===== src/rtl/switch_step_controller.sv =====
`default_nettype none
// ============================================================================
// Module      : switch_step_controller
// Description : Debounces four command switches and turns one clean press
//               into exactly one step request for a downstream state
//               register. The request is held until acknowledged, then the
//               block waits for a full release before accepting a new press.
//               A press with more than one switch down is reported on
//               multi_err instead of issuing a step.
//
// Ports       : clk         system clock, rising edge
//               reset       synchronous, active-high reset
//               sw[3:0]     raw switch levels, already synchronised to clk
//               step_ack    downstream accepts the pending step this cycle
//               step_valid  step request pending (held until acknowledged)
//               step_code   encoded command: sw[0]->00 .. sw[3]->11
//               multi_err   one-cycle pulse: several switches stable at accept
//               busy        high whenever the FSM is not idle
//               step_count  acknowledged steps, modulo 256
//               state_dbg   IDLE=00, DEBOUNCE=01, ISSUE=10, WAIT_RELEASE=11
//
// Revision    : 1.0  initial release
// ============================================================================
module switch_step_controller #(
    parameter int DEBOUNCE_CYCLES = 16,
    parameter int RELEASE_CYCLES  = 16
) (
    input  logic       clk,
    input  logic       reset,
    input  logic [3:0] sw,
    input  logic       step_ack,
    output logic       step_valid,
    output logic [1:0] step_code,
    output logic       multi_err,
    output logic       busy,
    output logic [7:0] step_count,
    output logic [1:0] state_dbg
);

    typedef enum logic [1:0] {
        ST_IDLE         = 2'b00,
        ST_DEBOUNCE     = 2'b01,
        ST_ISSUE        = 2'b10,
        ST_WAIT_RELEASE = 2'b11
    } state_t;

    // Terminal counter values: the counter starts at zero on the first
    // qualifying cycle, so the last qualifying cycle sees N-1.
    localparam logic [15:0] c_deb_last = 16'(DEBOUNCE_CYCLES - 1);
    localparam logic [15:0] c_rel_last = 16'(RELEASE_CYCLES - 1);

    state_t      r_state;
    state_t      w_state_next;
    logic [15:0] r_count;
    logic [15:0] w_count_next;
    logic [3:0]  r_sample;
    logic [3:0]  w_sample_next;
    logic [1:0]  r_step_code;
    logic [1:0]  w_step_code_next;
    logic        r_multi_err;
    logic        w_multi_err_next;
    logic [7:0]  r_step_count;
    logic [7:0]  w_step_count_next;
    logic        r_step_valid;
    logic        r_busy;

    logic        w_sample_onehot;
    logic [1:0]  w_sample_code;

    // A sample is one-hot when it is nonzero and clearing its lowest set
    // bit leaves nothing behind.
    assign w_sample_onehot = (r_sample != 4'b0000) &&
                             ((r_sample & (r_sample - 4'd1)) == 4'b0000);

    always_comb begin
        w_sample_code = 2'b00;
        case (r_sample)
            4'b0001: w_sample_code = 2'b00;
            4'b0010: w_sample_code = 2'b01;
            4'b0100: w_sample_code = 2'b10;
            4'b1000: w_sample_code = 2'b11;
            default: w_sample_code = 2'b00;
        endcase
    end

    // ------------------------------------------------------------------
    // Next-state logic
    // ------------------------------------------------------------------
    always_comb begin
        w_state_next      = r_state;
        w_count_next      = r_count;
        w_sample_next     = r_sample;
        w_step_code_next  = r_step_code;
        w_multi_err_next  = 1'b0;
        w_step_count_next = r_step_count;

        case (r_state)
            ST_IDLE: begin
                if (sw != 4'b0000) begin
                    w_sample_next = sw;
                    w_count_next  = 16'd0;
                    w_state_next  = ST_DEBOUNCE;
                end
            end

            ST_DEBOUNCE: begin
                if (sw != r_sample) begin
                    // Any change during the stability window abandons the
                    // press silently; a still-pressed switch re-enters
                    // from IDLE on the next edge.
                    w_state_next = ST_IDLE;
                end else if (r_count == c_deb_last) begin
                    w_count_next = 16'd0;
                    if (w_sample_onehot) begin
                        w_step_code_next = w_sample_code;
                        w_state_next     = ST_ISSUE;
                    end else begin
                        w_multi_err_next = 1'b1;
                        w_state_next     = ST_WAIT_RELEASE;
                    end
                end else begin
                    w_count_next = r_count + 16'd1;
                end
            end

            ST_ISSUE: begin
                // step_code is frozen here; sw is not looked at.
                if (step_ack) begin
                    w_step_count_next = r_step_count + 8'd1;
                    w_count_next      = 16'd0;
                    w_state_next      = ST_WAIT_RELEASE;
                end
            end

            ST_WAIT_RELEASE: begin
                // Any switch activity restarts the release window, so a
                // held or bouncing switch can never produce a second step.
                if (sw != 4'b0000) begin
                    w_count_next = 16'd0;
                end else if (r_count == c_rel_last) begin
                    w_state_next = ST_IDLE;
                end else begin
                    w_count_next = r_count + 16'd1;
                end
            end

            default: begin
                w_state_next = ST_IDLE;
            end
        endcase
    end

    // ------------------------------------------------------------------
    // State and output registers. Flag outputs are derived from the next
    // state so they line up with state_dbg while remaining flop outputs.
    // ------------------------------------------------------------------
    always_ff @(posedge clk) begin
        if (reset) begin
            r_state      <= ST_IDLE;
            r_count      <= 16'd0;
            r_sample     <= 4'b0000;
            r_step_code  <= 2'b00;
            r_multi_err  <= 1'b0;
            r_step_count <= 8'd0;
            r_step_valid <= 1'b0;
            r_busy       <= 1'b0;
        end else begin
            r_state      <= w_state_next;
            r_count      <= w_count_next;
            r_sample     <= w_sample_next;
            r_step_code  <= w_step_code_next;
            r_multi_err  <= w_multi_err_next;
            r_step_count <= w_step_count_next;
            r_step_valid <= (w_state_next == ST_ISSUE);
            r_busy       <= (w_state_next != ST_IDLE);
        end
    end

    assign step_valid = r_step_valid;
    assign step_code  = r_step_code;
    assign multi_err  = r_multi_err;
    assign busy       = r_busy;
    assign step_count = r_step_count;
    assign state_dbg  = r_state;

endmodule
`default_nettype wire


===== config.mk =====
export PLATFORM = asap7
export DESIGN_NAME = switch_step_controller
export DESIGN_NICKNAME = d
export VERILOG_FILES = /design/src/rtl/switch_step_controller.sv
export SDC_FILE = /design/constraint.sdc
export NUM_CORES = 1
export LEC_CHECK = 0
export ABC_AREA = 1
export CORE_MARGIN = 1.5
export CORE_UTILIZATION = 50
export CORNER = BC
export CTS_CLUSTER_DIAMETER = 10
export DETAILED_ROUTE_END_ITERATION = 10
export DONT_BUFFER_PORTS = 1
export PLACE_DENSITY = 0.77
export SLEW_MARGIN = 5
export SYNTH_ARGS = -nofsm -noshare
export SYNTH_HDL_FRONTEND = slang
export SYNTH_SLANG_ARGS = --single-unit

===== constraint.sdc =====
# times in ps, capacitances in fF
create_clock -name clk -period 605 [get_ports clk]
set_input_delay 60.5 -clock clk [delete_from_list [all_inputs] [get_ports clk]]
set_output_delay 60.5 -clock clk [all_outputs]
set_load 10 [all_outputs]

==> impl_metrics.toml <==
[clock_network]
cts_setup_buffers = 0
clock_sinks = 35
cts_tree = "built"
cts_buffers = 5
post_cts_resized = 0
clockRootBuffer = "BUFx2"
postCtsHoldBufs = 0
cts_buffer_depth = 2
clkLatencyLatePin_ps = 40
clk_pin_slew_ps = 28
htreeDepth = 2

[setup_path]
cp.required_ps = 637
ff2ff_setup_slack_ps = 359
r2r_end = "r_count[8]$_SDFFE_PP0P_"
slowest_delay_ps = 52
path_buf_inv = 2
endpoint_kind = "flop"
critical_path.max_fanout = 13
arrival_ps = 278
worst-r2r-cell-count = 7
worstReg2RegStart = "state_dbg[1]$_SDFF_PP0_"
critical_path_class = "flop to flop"
start_kind = "flop"
cp_top_family = "simple AND/OR/NAND/NOR gates"
cp_cell_sequence = "INVx1 > NOR2x1 > AOI21x1 > NAND2x2 > NOR2x1 > INVx1 > AND3x2"
cp_slowest_cell = "DFFHQNx1"

[route]
antenna_left = 0
finalWirelength_um = 508
drc = 0
wl_m3_um = 232
drt_iter0_markers = 23
m4RoutedLength_um = 43
routedWlPerCell_um = 1.44
vias = 2046
via_per_inst = 5.81
wl_m2_um = 219
drt_first_pass_iters = 2

[logic_synthesis]
yosys.area_share.simple_pct = 37.5
synth-xor-area-share_pct = 6.12
synth_top_area_share_pct = 30.0
synth_area_um2 = 34.1
ys_warn_count = 1
syn_avg_cell_area_um2 = 0.117
synth.distinct_cells = 31
synth_comb_area_leader = "simple AND/OR/NAND/NOR gates"
ys_seq_elements = 35
synthTopCellsByArea = "DFFHQNx1, NAND2x1, NOR2x1, OAI21x1, INVx1"
synthAdderAreaFrac_pct = 0
postSynthCellCount = 291
synth_top_area_cell = "DFFHQNx1"
synthesis.nets = 298
synth_seq_area_share_pct = 30.0
synth_compound_area_share_pct = 17.6

[die]
die_height_um = 11.3
floorplan.initialDensity_pct = 51.2
dieArea_um2 = 127
fp-row-count = 30
die_w_um = 11.3
core_region_area_um2 = 66.5
io-pin-count = 22

[timing]
setup_viol = 0
relSlewSlack_pct = 68.4
hold_viol_final = 0
slew_viol_final = 0
tns_ps = 0
rsz0062_at_grt = "false"
period_minus_slack_ps = 246
finalCritPeriodShare_pct = 40.6
tightest_slew_ps = 101
max_freq_mhz = 4070
skew_ps = 3.40

[layout]
most-common-layout-cells = "INVx1, NOR2x1, NAND2x1"
antenna_cells = 0
final_common_cell = "INVx1"
area_growth_pct = 4.97
finalNonFillerCells = 352
fillCellCount = 367
final_layout_size_suffix_gt1_share_pct = 18.8
num-nets-final = 298

[place]
gp_congestion = 0.522
dp.cells = 344
hpwl_um = 409
io_buffers = 0

[min_path]
holdPathStages = 1
hold_path.class = "primary input to flop"
min_from = "reset"
holdPathEnd = "r_count[3]$_SDFFE_PP0P_"

[global_routing]
grt_pass1_vias = 1894
grt_util_all_layers_pct = 5.09
grt_overflow = 0
grt_pass1_wl_um = 824
grt_max_degree = 16

[power]
p_per_area_nw_per_um2 = 5020
ir_drop_mv = 1.08
cellLeakagePower_nw = 21.8

[flow_run]
drv_cap = 0

[run_status]
outcome = "complete, no violations"
-- per-layer routing --
| layer | part of all wire (%) | track usage [%] | vias to the layer above |
|---|---|---|---|
| M7 | 0 | 0 | - |
| M6 | 0 | 0 | 0 |
| M5 | 2.8 | 1.43 | 0 |
| M4 | 8.5 | 2.34 | 11 |
| M3 | 46 | 9.74 | 64 |
| M2 | 43 | 11.3 | 1071 |
| M1 | - | - | 900 |
-- cell families (layout without fill, tap and decap cells) --
group	Yosys count	in the layout
AO/OA/AOI/OAI	53	53
XOR/XNOR	13	13
buffers and inverters	56	57
flip-flops	35	35
AND/OR/NAND/NOR	134	134
-- report_power, final --
group	internal [mW]	switching, mW
Sequential	0.0887	0.00297
Clock	0.0248	0.0339
Combinational	0.0118	0.0175
Total	0.125	0.0543
-- area by class of cell --
class	count	area, µm²	area share (%)
clock buffers	6	0.598	1.67
clock inverters	2	0.175	0.489
inverters	49	2.17	6.08
multi-input cells	200	20.8	58.3
flip-flops and latches	35	10.2	28.5
well taps	60	1.75	4.89
-- registers in the layout (all words and copies together), names as in the netlist --
name / count
multi_err: 1
r_sample: 4
state_dbg: 2
step_valid: 1
r_count: 16
step_count: 8
step_code: 2
busy: 1
-- cell usage after synthesis --
cell type	n
INVx1	48
OR3x1	2
OR2x2	1
XNOR2x2	6
AO21x1	7
AND4x1	4
BUFx2	1
OA21x2	8
OA211x2	1
NOR2x2	3
XOR2x2	7
AND3x2	2
DFFHQNx1	35
OR4x1	2
BUFx3	4
AOI21x1	17
OAI21x1	19
AND2x2	9
BUFx12f	1
NAND3x1	3
AND2x4	1
AO31x2	1
NOR3x1	2
BUFx6f	1
NOR2x1	46
INVx3	1
NAND2x1	46
AND4x2	1
OR2x4	1
NAND2x2	5
AND3x1	6
-- worst max-delay path by stage --
| stage | start | endpoint | slack (ps) | depth (start not counted) |
|---|---|---|---|---|
| after global routing | state_dbg[1]$_SDFF_PP0_ | r_count[8]$_SDFFE_PP0P_ | 355 | 7 |
| after floorplan | state_dbg[1]$_SDFF_PP0_ | r_count[4]$_SDFFE_PP0P_ | 386 | 8 |
| after CTS | state_dbg[1]$_SDFF_PP0_ | r_count[8]$_SDFFE_PP0P_ | 361 | 7 |
| final | state_dbg[1]$_SDFF_PP0_ | r_count[8]$_SDFFE_PP0P_ | 359 | 7 |
| after global placement | state_dbg[1]$_SDFF_PP0_ | r_count[8]$_SDFFE_PP0P_ | 364 | 7 |
| after detailed placement | state_dbg[1]$_SDFF_PP0_ | r_count[8]$_SDFFE_PP0P_ | 360 | 7 |
-- worst register-to-register path: stages, from the launching register on --
cell      delay (ps)
DFFHQNx1          52
INVx1             40
NOR2x1            30
AOI21x1           24
NAND2x2           33
NOR2x1            24
INVx1             14
AND3x2            21
-- through the flow --
stage | hold slack, ps | utilization [%] | power, mW | cell area [µm²] | setup slack (ps)
2_1_floorplan | 35.1 | - | 0.126 | 34.1 | 386
3_3_place_gp | 36.2 | 52.6 | 0.124 | 35.0 | 364
3_5_place_dp | 36.5 | 52.6 | 0.125 | 35.0 | 360
4_1_cts | 11.1 | 53.8 | 0.180 | 35.8 | 361
5_1_grt | 8.03 | 53.8 | 0.185 | 35.8 | 355
6_report | 12.3 | 53.8 | 0.180 | 35.8 | 359
Power figures use the tool's default switching activity.
